## config.mk

```make
export PLATFORM = asap7
export DESIGN_NAME = fp_add_sub_pipe_flat
export DESIGN_NICKNAME = d
export VERILOG_FILES = /design/src/rtl/fp_add_sub_pipe_if.sv /design/src/rtl/fp_add_sub_pipe.sv /design/src/flat_wrapper.sv
export SDC_FILE = /design/constraint.sdc
export NUM_CORES = 1
export LEC_CHECK = 0
export CORE_UTILIZATION = 59
export CORNER = BC
export CTS_BUF_LIST = BUFx4_ASAP7_75t_R BUFx8_ASAP7_75t_R
export DETAILED_ROUTE_END_ITERATION = 7
export DONT_BUFFER_PORTS = 1
export PLACE_DENSITY = 0.9
export SYNTH_ARGS = -nofsm -noshare
export SYNTH_HDL_FRONTEND = slang
export SYNTH_SLANG_ARGS = --single-unit
```

## constraint.sdc

```tcl
# times in ps, capacitances in fF
create_clock -name clk -period 512 [get_ports clk]
set_input_delay 51.2 -clock clk [delete_from_list [all_inputs] [get_ports clk]]
set_output_delay 51.2 -clock clk [all_outputs]
set_load 10 [all_outputs]
```

## src/rtl/fp_add_sub_pipe_if.sv

```systemverilog
// Operand/result bundle for the pipelined FP adder/subtractor.
interface fp_add_sub_pipe_if #(
  parameter int EXP_W = 8,
  parameter int MAN_W = 23
) ();
  localparam int W = 1 + EXP_W + MAN_W;

  logic         arg_vld;
  logic [W-1:0] a;
  logic [W-1:0] b;
  logic         op;
  logic [W-1:0] result;
  logic         res_vld;
  logic [3:0]   flags;

  modport master (output arg_vld, a, b, op, input result, res_vld, flags);
  modport slave  (input arg_vld, a, b, op, output result, res_vld, flags);
endinterface

```

## src/rtl/fp_add_sub_pipe.sv

```systemverilog
// Parametrised 5-stage FP add/sub with RNE rounding, DAZ/FTZ and IEEE-style flags.
// Rank 0 registers the operands; ranks 1..4 are unpack/align/add/normalise; rank 5 rounds into the outputs.
module fp_add_sub_pipe #(
  parameter int EXP_W = 8,
  parameter int MAN_W = 23
) (
  input  logic             clk,
  input  logic             rst,
  fp_add_sub_pipe_if.slave bus
);
  localparam int W      = 1 + EXP_W + MAN_W;
  localparam int STAGES = 5;
  localparam int SW     = MAN_W + 4;          // hidden, frac, guard, round, sticky
  localparam int RW     = MAN_W + 2;
  localparam int LZW    = $clog2(SW + 1);
  localparam int XW     = EXP_W + LZW + 2;    // headroom so a deep left shift goes negative, not wraps
  localparam logic [EXP_W-1:0] EXP_ONES = '1;
  localparam logic [XW-1:0]    EXP_INF  = XW'((1 << EXP_W) - 1);

  typedef enum logic [1:0] {BYP_NONE, BYP_NAN, BYP_INF, BYP_ZERO} byp_e;

  function automatic logic [LZW-1:0] lzc(input logic [SW-1:0] v);
    lzc = LZW'(SW);
    for (int i = 0; i < SW; i++)
      if (v[i]) lzc = LZW'(SW - 1 - i);
  endfunction

  // rank 0: operand capture
  logic [STAGES:0] vld_pipe;
  logic [W-1:0]    a_q, b_q;
  logic            op_q;

  always_ff @(posedge clk) begin
    if (rst) vld_pipe <= '0;
    else     vld_pipe <= {vld_pipe[STAGES-1:0], bus.arg_vld};
    if (bus.arg_vld) begin
      a_q  <= bus.a;
      b_q  <= bus.b;
      op_q <= bus.op;
    end
  end

  // S1: unpack/classify; subnormals read as zero
  logic             u_sa, u_sbr, u_sb, u_za, u_zb, u_ia, u_ib, u_na, u_nb;
  logic [EXP_W-1:0] u_ea, u_eb;
  logic [MAN_W-1:0] u_fa, u_fb;

  assign {u_sa, u_ea, u_fa}  = a_q;
  assign {u_sbr, u_eb, u_fb} = b_q;
  assign u_sb = u_sbr ^ op_q;
  assign u_za = (u_ea == '0);
  assign u_zb = (u_eb == '0);
  assign u_ia = (u_ea == EXP_ONES) && (u_fa == '0);
  assign u_ib = (u_eb == EXP_ONES) && (u_fb == '0);
  assign u_na = (u_ea == EXP_ONES) && (u_fa != '0);
  assign u_nb = (u_eb == EXP_ONES) && (u_fb != '0);

  logic             s1_sa, s1_sb, s1_bs;
  byp_e             s1_byp;
  logic [EXP_W-1:0] s1_ea, s1_eb;
  logic [MAN_W:0]   s1_ma, s1_mb;

  always_ff @(posedge clk) begin
    s1_sa <= u_sa;
    s1_sb <= u_sb;
    s1_ea <= u_ea;
    s1_eb <= u_eb;
    s1_ma <= u_za ? '0 : {1'b1, u_fa};
    s1_mb <= u_zb ? '0 : {1'b1, u_fb};
    s1_bs <= 1'b0;
    if (u_na || u_nb || (u_ia && u_ib && (u_sa != u_sb))) s1_byp <= BYP_NAN;
    else if (u_ia)          begin s1_byp <= BYP_INF;  s1_bs <= u_sa; end
    else if (u_ib)          begin s1_byp <= BYP_INF;  s1_bs <= u_sb; end
    else if (u_za && u_zb)  begin s1_byp <= BYP_ZERO; s1_bs <= u_sa & u_sb; end
    else                    s1_byp <= BYP_NONE;
  end

  // S2: order by magnitude, align smaller operand with sticky collection
  logic             a_big, x_s, y_s;
  logic [EXP_W-1:0] x_e, y_e, d;
  logic [MAN_W:0]   x_m, y_m;
  logic [2*SW-1:0]  al_wide;
  logic [SW-1:0]    y_al;

  always_comb begin
    a_big   = {s1_ea, s1_ma} >= {s1_eb, s1_mb};
    x_s     = a_big ? s1_sa : s1_sb;
    y_s     = a_big ? s1_sb : s1_sa;
    x_e     = a_big ? s1_ea : s1_eb;
    y_e     = a_big ? s1_eb : s1_ea;
    x_m     = a_big ? s1_ma : s1_mb;
    y_m     = a_big ? s1_mb : s1_ma;
    d       = x_e - y_e;
    al_wide = {y_m, 3'b000, {SW{1'b0}}} >> d;
    if (int'(d) > SW - 1) y_al = {{(SW-1){1'b0}}, |y_m};
    else                  y_al = {al_wide[2*SW-1:SW+1], al_wide[SW] | (|al_wide[SW-1:0])};
  end

  logic             s2_s, s2_sub, s2_bs;
  byp_e             s2_byp;
  logic [EXP_W-1:0] s2_e;
  logic [SW-1:0]    s2_mx, s2_my;

  always_ff @(posedge clk) begin
    s2_s   <= x_s;
    s2_sub <= x_s ^ y_s;
    s2_e   <= x_e;
    s2_mx  <= {x_m, 3'b000};
    s2_my  <= y_al;
    s2_byp <= s1_byp;
    s2_bs  <= s1_bs;
  end

  // S3: magnitude add/sub; X >= Y so the difference never goes negative
  logic             s3_s, s3_bs;
  byp_e             s3_byp;
  logic [EXP_W-1:0] s3_e;
  logic [SW:0]      s3_sum;

  always_ff @(posedge clk) begin
    s3_s   <= s2_s;
    s3_e   <= s2_e;
    s3_sum <= s2_sub ? {1'b0, s2_mx} - {1'b0, s2_my} : {1'b0, s2_mx} + {1'b0, s2_my};
    s3_byp <= s2_byp;
    s3_bs  <= s2_bs;
  end

  // S4: normalise
  logic [LZW-1:0] lz;
  logic [SW-1:0]  n_m;
  logic [XW-1:0]  n_e;

  always_comb begin
    lz = lzc(s3_sum[SW-1:0]);
    if (s3_sum[SW]) begin
      n_m = {s3_sum[SW:2], |s3_sum[1:0]};
      n_e = XW'(s3_e) + XW'(1);
    end else begin
      n_m = s3_sum[SW-1:0] << lz;
      n_e = XW'(s3_e) - XW'(lz);
    end
  end

  logic          s4_s, s4_z, s4_bs;
  byp_e          s4_byp;
  logic [XW-1:0] s4_e;
  logic [SW-1:0] s4_m;

  always_ff @(posedge clk) begin
    s4_s   <= s3_s;
    s4_z   <= (s3_sum == '0);
    s4_e   <= n_e;
    s4_m   <= n_m;
    s4_byp <= s3_byp;
    s4_bs  <= s3_bs;
  end

  // S5: round-to-nearest-even, then pack with the special/overflow/underflow overrides
  logic             g, r, st;
  logic [RW-1:0]    rnd;
  logic [XW-1:0]    r_e;
  logic [MAN_W-1:0] r_f;
  logic [W-1:0]     p_res;
  logic [3:0]       p_flg;

  always_comb begin
    g     = s4_m[2];
    r     = s4_m[1];
    st    = s4_m[0];
    rnd   = {1'b0, s4_m[SW-1:3]} + RW'(g & (r | st | s4_m[3]));
    r_e   = s4_e + XW'(rnd[MAN_W+1]);
    r_f   = rnd[MAN_W+1] ? rnd[MAN_W:1] : rnd[MAN_W-1:0];
    p_res = '0;
    p_flg = '0;
    case (s4_byp)
      BYP_NAN: begin
        p_res = {1'b0, EXP_ONES, 1'b1, {(MAN_W-1){1'b0}}};
        p_flg = 4'b1000;
      end
      BYP_INF:  p_res = {s4_bs, EXP_ONES, {MAN_W{1'b0}}};
      BYP_ZERO: p_res = {s4_bs, {(W-1){1'b0}}};
      default: begin
        if (s4_z) begin
          p_res = '0;
        end else if (s4_e[XW-1] || s4_e == '0) begin
          p_res = {s4_s, {(W-1){1'b0}}};
          p_flg = 4'b0011;
        end else if (r_e >= EXP_INF) begin
          p_res = {s4_s, EXP_ONES, {MAN_W{1'b0}}};
          p_flg = 4'b0101;
        end else begin
          p_res = {s4_s, r_e[EXP_W-1:0], r_f};
          p_flg = {3'b000, g | r | st};
        end
      end
    endcase
  end

  logic [W-1:0] res_q;
  logic [3:0]   flg_q;

  always_ff @(posedge clk) begin
    if (rst) begin
      res_q <= '0;
      flg_q <= '0;
    end else if (vld_pipe[STAGES-1]) begin
      res_q <= p_res;
      flg_q <= p_flg;
    end
  end

  assign bus.result  = res_q;
  assign bus.flags   = flg_q;
  assign bus.res_vld = vld_pipe[STAGES];
endmodule

```

## src/flat_wrapper.sv

```systemverilog
// flat-port wrapper written by rule: the top's interface ports become plain ports
module fp_add_sub_pipe_flat 
#(
  parameter int EXP_W = 8,
  parameter int MAN_W = 23
)
  (clk, rst, bus_arg_vld, bus_a, bus_b, bus_op, bus_result, bus_res_vld, bus_flags);
  fp_add_sub_pipe_if #(.EXP_W(EXP_W), .MAN_W(MAN_W)) bus_i ();
  input  logic clk;
  input  logic rst;
  input wire logic [$bits(bus_i.arg_vld)-1:0] bus_arg_vld;
  input wire logic [$bits(bus_i.a)-1:0] bus_a;
  input wire logic [$bits(bus_i.b)-1:0] bus_b;
  input wire logic [$bits(bus_i.op)-1:0] bus_op;
  output wire logic [$bits(bus_i.result)-1:0] bus_result;
  output wire logic [$bits(bus_i.res_vld)-1:0] bus_res_vld;
  output wire logic [$bits(bus_i.flags)-1:0] bus_flags;
  assign bus_i.arg_vld = bus_arg_vld;
  assign bus_i.a = bus_a;
  assign bus_i.b = bus_b;
  assign bus_i.op = bus_op;
  assign bus_result = bus_i.result;
  assign bus_res_vld = bus_i.res_vld;
  assign bus_flags = bus_i.flags;
  fp_add_sub_pipe #(.EXP_W(EXP_W), .MAN_W(MAN_W)) u_core (.clk(clk), .rst(rst), .bus(bus_i));
endmodule
```

==> results by group, run 1 <==
Placed design
  – Buffers on Ports: 0
  – Routability cong.: around 0.64
  – Post-DP HPWL: slightly above 4000 um
  – Area post-placement: approximately 270 sq um
  – Placed cells: ~2.2k

Pwr
  – Lkg Pwr: approximately 180 nW
  – Clock Power Share: 0.185
  – Combinational power share: 0.466
  – Sw Ratio: 0.362
  – Max VDD drop: around 6400 uV
  – P_sw: about 1.6 mW
  – Int Pwr: roughly 2.8 mW
  – PwrDens: about 15000 nW/um^2
  – Sequential Power Share: 0.349

Clock tree
  – Post-CTS setup buffer count: 0
  – Num CTS Buffers: 36
  – Clock sink count: ~320
  – CTS root buffer: BUFx8
  – CTS tree: built
  – Clock slew at reported path FFs: approximately 16 ps
  – CTS Buffer Depth: 3
  – H-tree Lvls: 2
  – Worst skew pair latency: 66 ps

STA
  – Period minus WS final: roughly 510 ps
  – Max Clk Rate: around 2.0 GHz
  – RSZ-0062 raised after global routing: false
  – Max-slew violations: 0
  – Setup violators final: 0
  – TNS Setup: 0 ps
  – Slew @ Worst Pin: 229 ps
  – Slew HR: 0.285
  – Final Hold Vio Count: 0
  – Layout Skew: around 6 ps
  – Final period util: 0.999

GRT
  – GRT M4 Usage: 0.0322
  – First-pass GRT wire length: ~9000 um
  – Largest net degree at the start of global routing: about 110
  – Total Routing Usage GR: 0.122
  – Total global routing overflow: 0
  – M2 Resource Use GR: 0.263
  – Busiest layer in global routing: M2
  – Vias in the first global route: 17.9k
  – GRT M3 Usage: 0.262

Yosys
  – Synthesis Warnings: 1
  – Async set-or-reset flop fraction in the synthesized netlist: 0
  – Cell count after synthesis: roughly 2.1k
  – Yosys reg bits: between 300 and 400
  – Cell Area, Synth: approximately 270 sq um
  – Synthesized net count: around 2.2k
  – Sequential area share after synthesis: 0.345
  – Ys flop type: DFFHQNx1
  – Avg Synthesized Cell Area: 0.129 sq um
  – Cell variety after synth: 40

Hold path
  – Worst hold path endpoint: u_core.a_q[3]
  – HP Class: primary input to flip-flop
  – Worst hold path depth: 2
  – Hold Startpoint: bus_arg_vld

Floorplanning
  – # rows: a little under 80
  – Chip width: 23.5 um
  – Number of top-level pins: about 110
  – Initial Utilization: 0.596
  – Die Ht: 23.5 um
  – Core area: 457 sq um
  – Area of the die: between 500 and 600 sq um

Critical path
  – CP Data Required Time: 566 ps
  – Length in cells of the worst reg-to-reg path: 18
  – Reg2reg start: u_core.s1_ma[22]
  – RR Endpoint: u_core.s2_my[0]
  – R2R setup slack: a little under 0.7 ps
  – Setup Crit Path Kind: flip-flop to flip-flop
  – CP max FO: 37
  – CP Launch Type: flip-flop
  – Setup crit end kind: flip-flop
  – Critical Path AT: 565 ps

Drt
  – Total number of vias: between 15k and 20k
  – Residual DRC count: 0
  – Number of routed nets with antenna violations: 0
  – Total wire length: ~5800 um
  – DRT Pass-1 Iters: 4
  – Initial DRC Count: 631
  – Routed WL per cell: roughly 2.5 um
  – Vias/cell: roughly 8.4

Outcome
  – Status: completed

Finish
  – Nets: between 2k and 2.5k
  – Layout Cells excl Fill: approximately 2.4k
  – Design area: a little under 300 sq um
  – # diodes: 0
  – Share of post-route cells with drive strength above 1: 0.357
  – Area grow syn2layout: 6.48%

Run
  – Max Cap Viol: 0
-- critical path, cell delays in order (launching register included) --
cell	delay (ps)
DFFHQNx1	47
XNOR2x2	28
OA211x2	28
OA211x2	28
AO221x1	23
AO22x1	25
OR2x2	27
OR3x1	38
BUFx6f	29
AND2x2	26
OR3x1	21
OA21x2	17
OR4x1	32
OA211x2	29
AO21x1	20
AND5x1	17
AND5x1	20
OA211x2	23
NOR2x1	8
-- timing repair --
item,in CTS,in global routing
endpoints found under the hold margin,72,1
gates resized for setup,0,2
hold buffers,119,2
setup endpoints to repair,0,14
-- layer usage --
metal	up-vias	wire length (um)	part of all wire
M7	-	0	0
M3	1597	2970	0.51
M6	0	6	0.0010
M1	7582	-	-
M5	8	241	0.042
M2	10458	1900	0.33
M4	243	683	0.12
-- per-stage QoR --
stage	setup slack (ps)	power (mW)	util	hold WS, ps
after floorplan	-5.66	3.32	-	28.2
final	0.681	4.33	0.634	1.32
after global routing	0.259	4.43	0.634	0.933
after global placement	14.9	3.47	0.594	28.2
after detailed placement	9.61	3.49	0.594	28.4
after CTS	11.0	4.29	0.634	2.45
-- placed cells by master (no fill, tap or decap), drive strengths merged, types with 39 or more instances in the layout --
master / netlist / final
DFFHQN: 322 / 322
BUF: 138 / 225
INV: 214 / 221
AO21: 199 / 199
NOR2: 144 / 144
OA21: 106 / 106
NAND2: 103 / 103
OA211: 101 / 101
AND2: 88 / 88
OR3: 69 / 69
AND3: 67 / 67
XNOR2: 65 / 65
AND4: 57 / 57
OR2: 52 / 52
OAI21: 42 / 42
AO211: 39 / 39
-- cell type report --
class                   instances  area (sq um)
clock buffers                  55          9.11
clock inverters                 7         0.510
fillers                      1925           167
inverters                     214          9.37
multi-input cells            1435           159
flip-flops and latches        322          93.9
well taps                     158          4.61
repair buffers                170          13.4
-- logic make-up (layout without fill, tap and decap cells) --
kind of cell / after synthesis / in the layout / synth area share
AO/OA/AOI/OAI: 664 / 664 / 0.294
AND/OR/NAND/NOR: 634 / 634 / 0.212
buffers and inverters: 352 / 446 / 0.0713
flip-flops: 322 / 322 / 0.345
XOR/XNOR: 100 / 100 / 0.0589
adder cells (fa/ha/maj): 37 / 37 / 0.0186
-- cell usage after synthesis, drive strengths merged, types with 10 or more instances --
cell,n,area share
DFFHQN,322,0.34
INV,214,0.034
AO21,199,0.064
NOR2,144,0.046
BUF,138,0.037
OA21,106,0.040
NAND2,103,0.033
OA211,101,0.043
AND2,88,0.028
OR3,69,0.022
AND3,67,0.022
XNOR2,65,0.038
AND4,57,0.021
OR2,52,0.017
OAI21,42,0.018
AO211,39,0.033
AOI21,35,0.015
XOR2,35,0.021
MAJ,34,0.016
AO221,32,0.017
AO32,23,0.0098
AND5,21,0.0090
OAI22,17,0.0091
OR4,17,0.0064
AOI211,15,0.0096
AO22,11,0.0053
OA31,10,0.0080
OR5,10,0.0043
-- worst max-delay path by stage --
stage | from | end | slack (ps)
final | u_core.s1_ma[22] | u_core.s2_my[0] | 0.7
after global routing | u_core.s2_mx[4] | u_core.s3_sum[26] | 0.3
after CTS | u_core.s1_ma[22] | u_core.s2_my[23] | 11
after detailed placement | u_core.s1_ma[22] | u_core.s2_my[23] | 10
after global placement | u_core.s1_ma[22] | u_core.s2_my[23] | 15
after floorplan | u_core.s4_m[2] | u_core.bus.result[10] | -6
-- flip-flops by register name (all words and copies together) (netlist names), 4 cells and up --
signal	flops
u_core.bus.result	32
u_core.s1_ma	24
u_core.s1_eb	8
u_core.s2_my	27
u_core.s1_ea	8
u_core.s1_mb	24
u_core.s4_e	10
u_core.s2_e	8
u_core.a_q	32
u_core.vld_pipe	6
u_core.s3_sum	28
u_core.b_q	32
u_core.s2_mx	24
u_core.s3_e	8
u_core.bus.flags	4
u_core.s4_m	27
-- power by group through the flow --
stage | combinational (mW) | sequential [mW] | clock, mW
5_1_grt | 2.08 | 1.52 | 0.831
2_1_floorplan | 1.88 | 1.44 | 0
3_3_place_gp | 1.94 | 1.53 | 0
3_5_place_dp | 1.96 | 1.53 | 0
4_1_cts | 1.99 | 1.50 | 0.795
6_report | 2.02 | 1.51 | 0.800
Power figures use the tool's default switching activity.
==> run 2, diff against run 1 <==
REMOVE_ABC_BUFFERS = 1   (was not set)
==> run 2 against run 1 <==
  * Wire length fell by 3.6%
  * Non-clock buffer count rose by 4
  * Critical endpoint is now u_core.bus.result[11]
  * Critical path depth fell by 1
==> results by group, run 2 (same netlist as run 1, synthesis figures left out) <==
Outcome
  – Status: completed

Floorplanning
  – Die Ht: 23.5 um
  – Core area: ~460 sq um
  – Chip width: approximately 23 um
  – # rows: between 70 and 80
  – Initial Utilization: 0.596
  – Area of the die: between 500 and 600 sq um
  – Number of top-level pins: between 100 and 150

STA
  – Slew @ Worst Pin: around 240 ps
  – Max-slew violations: 0
  – Period minus WS final: roughly 500 ps
  – Layout Skew: between 5 and 6 ps
  – Slew HR: 0.242
  – Setup violators final: 0
  – Final period util: 0.986
  – Final Hold Vio Count: 0
  – Max Clk Rate: 1.98 GHz
  – Hold slack: roughly 11 ps

Clock tree
  – CTS Buffer Depth: 3
  – H-tree Lvls: 2
  – Clock sink count: approximately 320
  – Num CTS Buffers: 37
  – Worst skew pair latency: between 60 and 70 ps
  – Clock slew at reported path FFs: around 13 ps
  – CTS tree: built
  – CTS root buffer: BUFx8

GRT
  – GRT M3 Usage: 0.267
  – GRT M4 Usage: 0.0252
  – Largest net degree at the start of global routing: around 110
  – Busiest layer in global routing: M3
  – Vias in the first global route: approximately 18k
  – M2 Resource Use GR: 0.242
  – Total global routing overflow: 0
  – Total Routing Usage GR: 0.118
  – First-pass GRT wire length: around 8800 um

Pwr
  – Int Pwr: approximately 2.7 mW
  – Max VDD drop: between 6000 and 7000 uV
  – Combinational power share: 0.469
  – PwrDens: approximately 15000 nW/um^2
  – Sequential Power Share: 0.350
  – Clock Power Share: 0.180
  – Sw Ratio: 0.364
  – Lkg Pwr: around 180 nW
  – P_sw: ~1.6 mW

Critical path
  – CP delay by family, top: simple AND/OR/NAND/NOR gates
  – Length in cells of the worst reg-to-reg path: 17
  – Buf/Inv on CP: 1
  – Reg2reg start: u_core.s4_m[5]
  – Critical Path AT: about 560 ps
  – RR Endpoint: u_core.bus.result[11]
  – Worst path cell trace: OR5x1 -> OR4x1 -> OR4x1 -> OR3x1 -> OR3x1 -> OR3x1 -> OR2x2 -> OR3x2 -> OR4x1 -> OR3x1 -> OR3x1 -> OR3x1 -> OR5x1 -> AOI21x1 -> BUFx6f -> AND4x1 -> AO21x1
  – CP Data Required Time: 569 ps
  – Most used cell, CP: OR3x1
  – Crit path max-delay cell type: DFFHQNx1
  – Setup crit end kind: flip-flop
  – R2R setup slack: a little over 7 ps
  – CP max FO: 6
  – Setup Crit Path Kind: flip-flop to flip-flop
  – Slowest stage delay, CP: 42 ps
  – CP Launch Type: flip-flop

Finish
  – Commonest non-fill, non-tap cell in the layout: DFFHQNx1
  – Storage element area: between 90 and 100 sq um
  – Share of post-route cells with drive strength above 1: 0.359
  – Nets: 2255
  – Layout Cells excl Fill: 2368
  – # diodes: 0
  – Commonest cells after routing, fill and taps aside: DFFHQNx1, INVx1, AO21x1
  – Area grow syn2layout: 6.57%
  – Area of the multi-input gates: approximately 160 sq um
  – Fill count: ~1.9k

Drt
  – Residual DRC count: 0
  – DRT Pass-1 Iters: 4
  – Number of routed nets with antenna violations: 0
  – Initial DRC Count: 463
  – Total wire length: 5590 um
  – Total number of vias: 19.8k
  – Vias/cell: roughly 8.4
  – Routed WL per cell: roughly 2.4 um

Placed design
  – Post-DP HPWL: roughly 4000 um
  – Placed cells: 2182
  – Routability cong.: 0.645
  – Buffers on Ports: 0

Hold path
  – Worst hold path depth: 3
  – HP Class: primary input to flip-flop
  – Worst hold path endpoint: u_core.a_q[9]
  – Hold Startpoint: bus_a[9]

Run
  – Max Cap Viol: 0
## run 2: timing repair
action                                  in CTS  in global routing
hold endpoints to repair                    72                  0
setup buffers                                0                  2
endpoints found under the setup margin       0                 15
hold buffers                               119                  0
resized for setup                            0                  2
## run 2: how the worst max path moves through the flow
stage                     start               endpoint  slack, ps  depth (start not counted)
6_report         u_core.s4_m[5]  u_core.bus.result[11]          7                         17
4_1_cts          u_core.s4_m[5]   u_core.bus.result[5]          6                         17
5_1_grt          u_core.s4_m[5]  u_core.bus.result[11]       -0.6                         17
3_3_place_gp     u_core.s4_m[5]  u_core.bus.result[16]         11                         17
2_1_floorplan  u_core.s1_mb[22]        u_core.s2_my[0]       -192                         17
3_5_place_dp     u_core.s4_m[5]  u_core.bus.result[17]          5                         17
## run 2: tightest hold or removal path, stage by stage
cell	delay, ps
BUFx2	10
AO21x1	13
BUFx2	13
## run 2: area by class of cell
| type | instances | share of cell area |
|---|---|---|
| Clock buffer | 54 | 0.0295 |
| Clock inverter | 11 | 0.00276 |
| Inverter | 214 | 0.0322 |
| Multi-Input combinational cell | 1435 | 0.548 |
| Sequential cell | 322 | 0.323 |
| Tap cell | 158 | 0.0159 |
| Timing Repair Buffer | 174 | 0.0481 |
## run 2: power groups by stage
| stage | sequential, mW | combinational, mW | clock (mW) |
|---|---|---|---|
| after global placement | 1.53 | 1.94 | 0 |
| after floorplan | 1.51 | 1.74 | 0 |
| after CTS | 1.50 | 1.99 | 0.773 |
| final | 1.51 | 2.02 | 0.778 |
| after global routing | 1.52 | 2.08 | 0.807 |
| after detailed placement | 1.53 | 1.96 | 0 |
## run 2: stage by stage
stage	setup slack [ps]	setup TNS, ps	util	instance area, sq um	power, mW
floorplan	-192	-4725	-	262	3.24
global placement	11.2	0	0.595	272	3.47
detailed placement	4.80	0	0.595	272	3.50
CTS	6.20	0	0.634	290	4.27
global route	-0.630	-0.863	0.635	290	4.41
finish	7.05	0	0.635	290	4.31
## run 2: routing by layer
metal  part of all wire  routed length (um)
M7                    0                   0
M6                    0                   0
M5                0.041                 227
M4                 0.10                 578
M3                 0.54                2990
M2                 0.32                1790
==> run 3, diff against run 2 <==
SETUP_SLACK_MARGIN = 10.0   (was not set)
==> run 3 against run 2 <==
  * Fmax increased by 2.3%
  * Sequential power barely moved
  * Final area grew 0.18%
  * Non-clock buffer count grew 5
  * Combinational power about the same
  * Wire length about the same
  * Cell count increased by 0.21%
  * Highest routed layer unchanged
==> results by group, run 3 (same netlist as run 1, synthesis figures left out) <==
Outcome
  – Status: completed

Finish
  – Layout Cells excl Fill: 2373
  – Storage element area: ~94 sq um
  – Area grow syn2layout: 6.76%
  – Area of the multi-input gates: around 160 sq um
  – Commonest non-fill, non-tap cell in the layout: DFFHQNx1
  – Nets: about 2.3k
  – # diodes: 0
  – Fill count: between 1.5k and 2k
  – Share of post-route cells with drive strength above 1: 0.361
  – Commonest cells after routing, fill and taps aside: DFFHQNx1, INVx1, AO21x1

Pwr
  – Pwr Total: 4.31 mW
  – Max VDD drop: 6620 uV
  – Sw Ratio: 0.363
  – PwrDens: 14800 nW/um^2
  – Int Pwr: about 2.7 mW
  – Lkg Pwr: 184 nW
  – Combinational power share: 0.470
  – Clock Power Share: 0.180
  – Sequential Power Share: 0.350
  – P_sw: around 1.6 mW

Clock tree
  – H-tree Lvls: 2
  – Clock sink count: between 300 and 400
  – CTS Buffer Depth: 3
  – Clock slew at reported path FFs: roughly 14 ps
  – Worst skew pair latency: about 64 ps
  – CTS tree: built
  – CTS root buffer: BUFx8
  – Num CTS Buffers: 37

Placed design
  – Buffers on Ports: 0
  – Post-DP HPWL: between 4000 and 5000 um
  – Routability cong.: 0.645
  – Worst slack, placed: roughly 4.8 ps
  – Placed cells: ~2.2k

STA
  – Setup violators final: 0
  – Max Clk Rate: 2.03 GHz
  – Slew HR: 0.159
  – Layout Skew: around 5.5 ps
  – Final worst slack: roughly 18 ps
  – Slew @ Worst Pin: ~270 ps
  – RSZ-0062 raised after global routing: true
  – Final period util: 0.964
  – Max-slew violations: 0
  – Period minus WS final: around 500 ps
  – Final Hold Vio Count: 0

GRT
  – Total Routing Usage GR: 0.118
  – Largest net degree at the start of global routing: around 110
  – Vias in the first global route: around 18k
  – First-pass GRT wire length: between 8000 and 9000 um
  – Total global routing overflow: 0

Drt
  – Initial DRC Count: approximately 470
  – Total number of vias: 19.7k
  – Routed WL per cell: 2.35 um
  – Vias/cell: 8.30
  – DRT Pass-1 Iters: 4
  – Number of routed nets with antenna violations: 0
  – Residual DRC count: 0
  – Total wire length: 5590 um

Floorplanning
  – # rows: 79
  – Die Ht: 23.5 um
  – Number of top-level pins: 105
  – Core area: about 460 sq um
  – Area of the die: between 500 and 600 sq um
  – Initial Utilization: 0.596
  – Chip width: around 23 um

Critical path
  – CP Data Required Time: approximately 570 ps
  – Setup crit end kind: flip-flop
  – CP Launch Type: flip-flop
  – CP max FO: 33
  – Setup Crit Path Kind: flip-flop to flip-flop
  – Critical Path AT: 547 ps

Run
  – Max Cap Viol: 0

Hold path
  – HP Class: primary input to flip-flop
[run 3: area by class of cell]
class	instances	area share
Multi-Input combinational cell	1435	0.547
Tap cell	158	0.0158
Sequential cell	322	0.323
Clock buffer	54	0.0295
Clock inverter	11	0.00276
Inverter	214	0.0323
Timing Repair Buffer	179	0.0497
[run 3: path summary, 6_finish.rpt]
path	from	to	slack [ps]	cells after the start
max reg2reg	u_core.s1_ma[23]	u_core.s2_my[0]	18	19
min reg2reg	u_core.s2_e[5]	u_core.s3_e[5]	25	1
min	bus_b[0]	u_core.b_q[0]	10	3
max	u_core.s1_ma[23]	u_core.s2_my[0]	18	19
[run 3: metrics by stage]
step / area (sq um) / hold slack (ps) / util / setup TNS [ps]
floorplan: 262 / 28.2 / - / -4725
global placement: 272 / 28.8 / 0.595 / 0
detailed placement: 272 / 28.4 / 0.595 / 0
CTS: 290 / 6.36 / 0.635 / 0
global route: 291 / 4.17 / 0.636 / 0
finish: 291 / 10.3 / 0.636 / 0
[run 3: timing repair]
item                                    4_1_cts  5_1_grt
endpoints found under the hold margin        72        0
endpoints found under the setup margin       11       17
setup buffers                                 2        5
pin swaps                                     1        6
hold buffers                                119        0
gates resized for setup                       1        3
[run 3: critical path: stages (launching register included)]
cell and delay, ps:
DFFHQNx1 46, XNOR2x2 28, OA211x2 26, OA211x2 27, AO221x1 20, AO22x1 24, OR2x2 27, OR3x2 35
BUFx6f 24, BUFx6f 23, AO221x1 22, OA211x2 26, AO21x1 16, OR2x2 19, OA211x2 26, AO21x1 17
AND5x1 17, AND5x1 18, OA211x2 22, NOR2x1 8
[run 3: power groups by stage]
stage               sequential, mW  combinational, mW  clock (mW)
floorplan                     1.51               1.74           0
global placement              1.53               1.94           0
detailed placement            1.53               1.96           0
CTS                           1.50               1.99       0.773
global route                  1.52               2.09       0.807
finish                        1.51               2.03       0.777
[run 3: layer usage]
layer | share of wire | routed length (um) | GRT usage
M6 | 0 | 0 | 0
M5 | 0.041 | 229 | 0.0336
M7 | 0 | 0 | 0
M4 | 0.10 | 568 | 0.0252
M3 | 0.53 | 2990 | 0.268
M2 | 0.32 | 1800 | 0.242
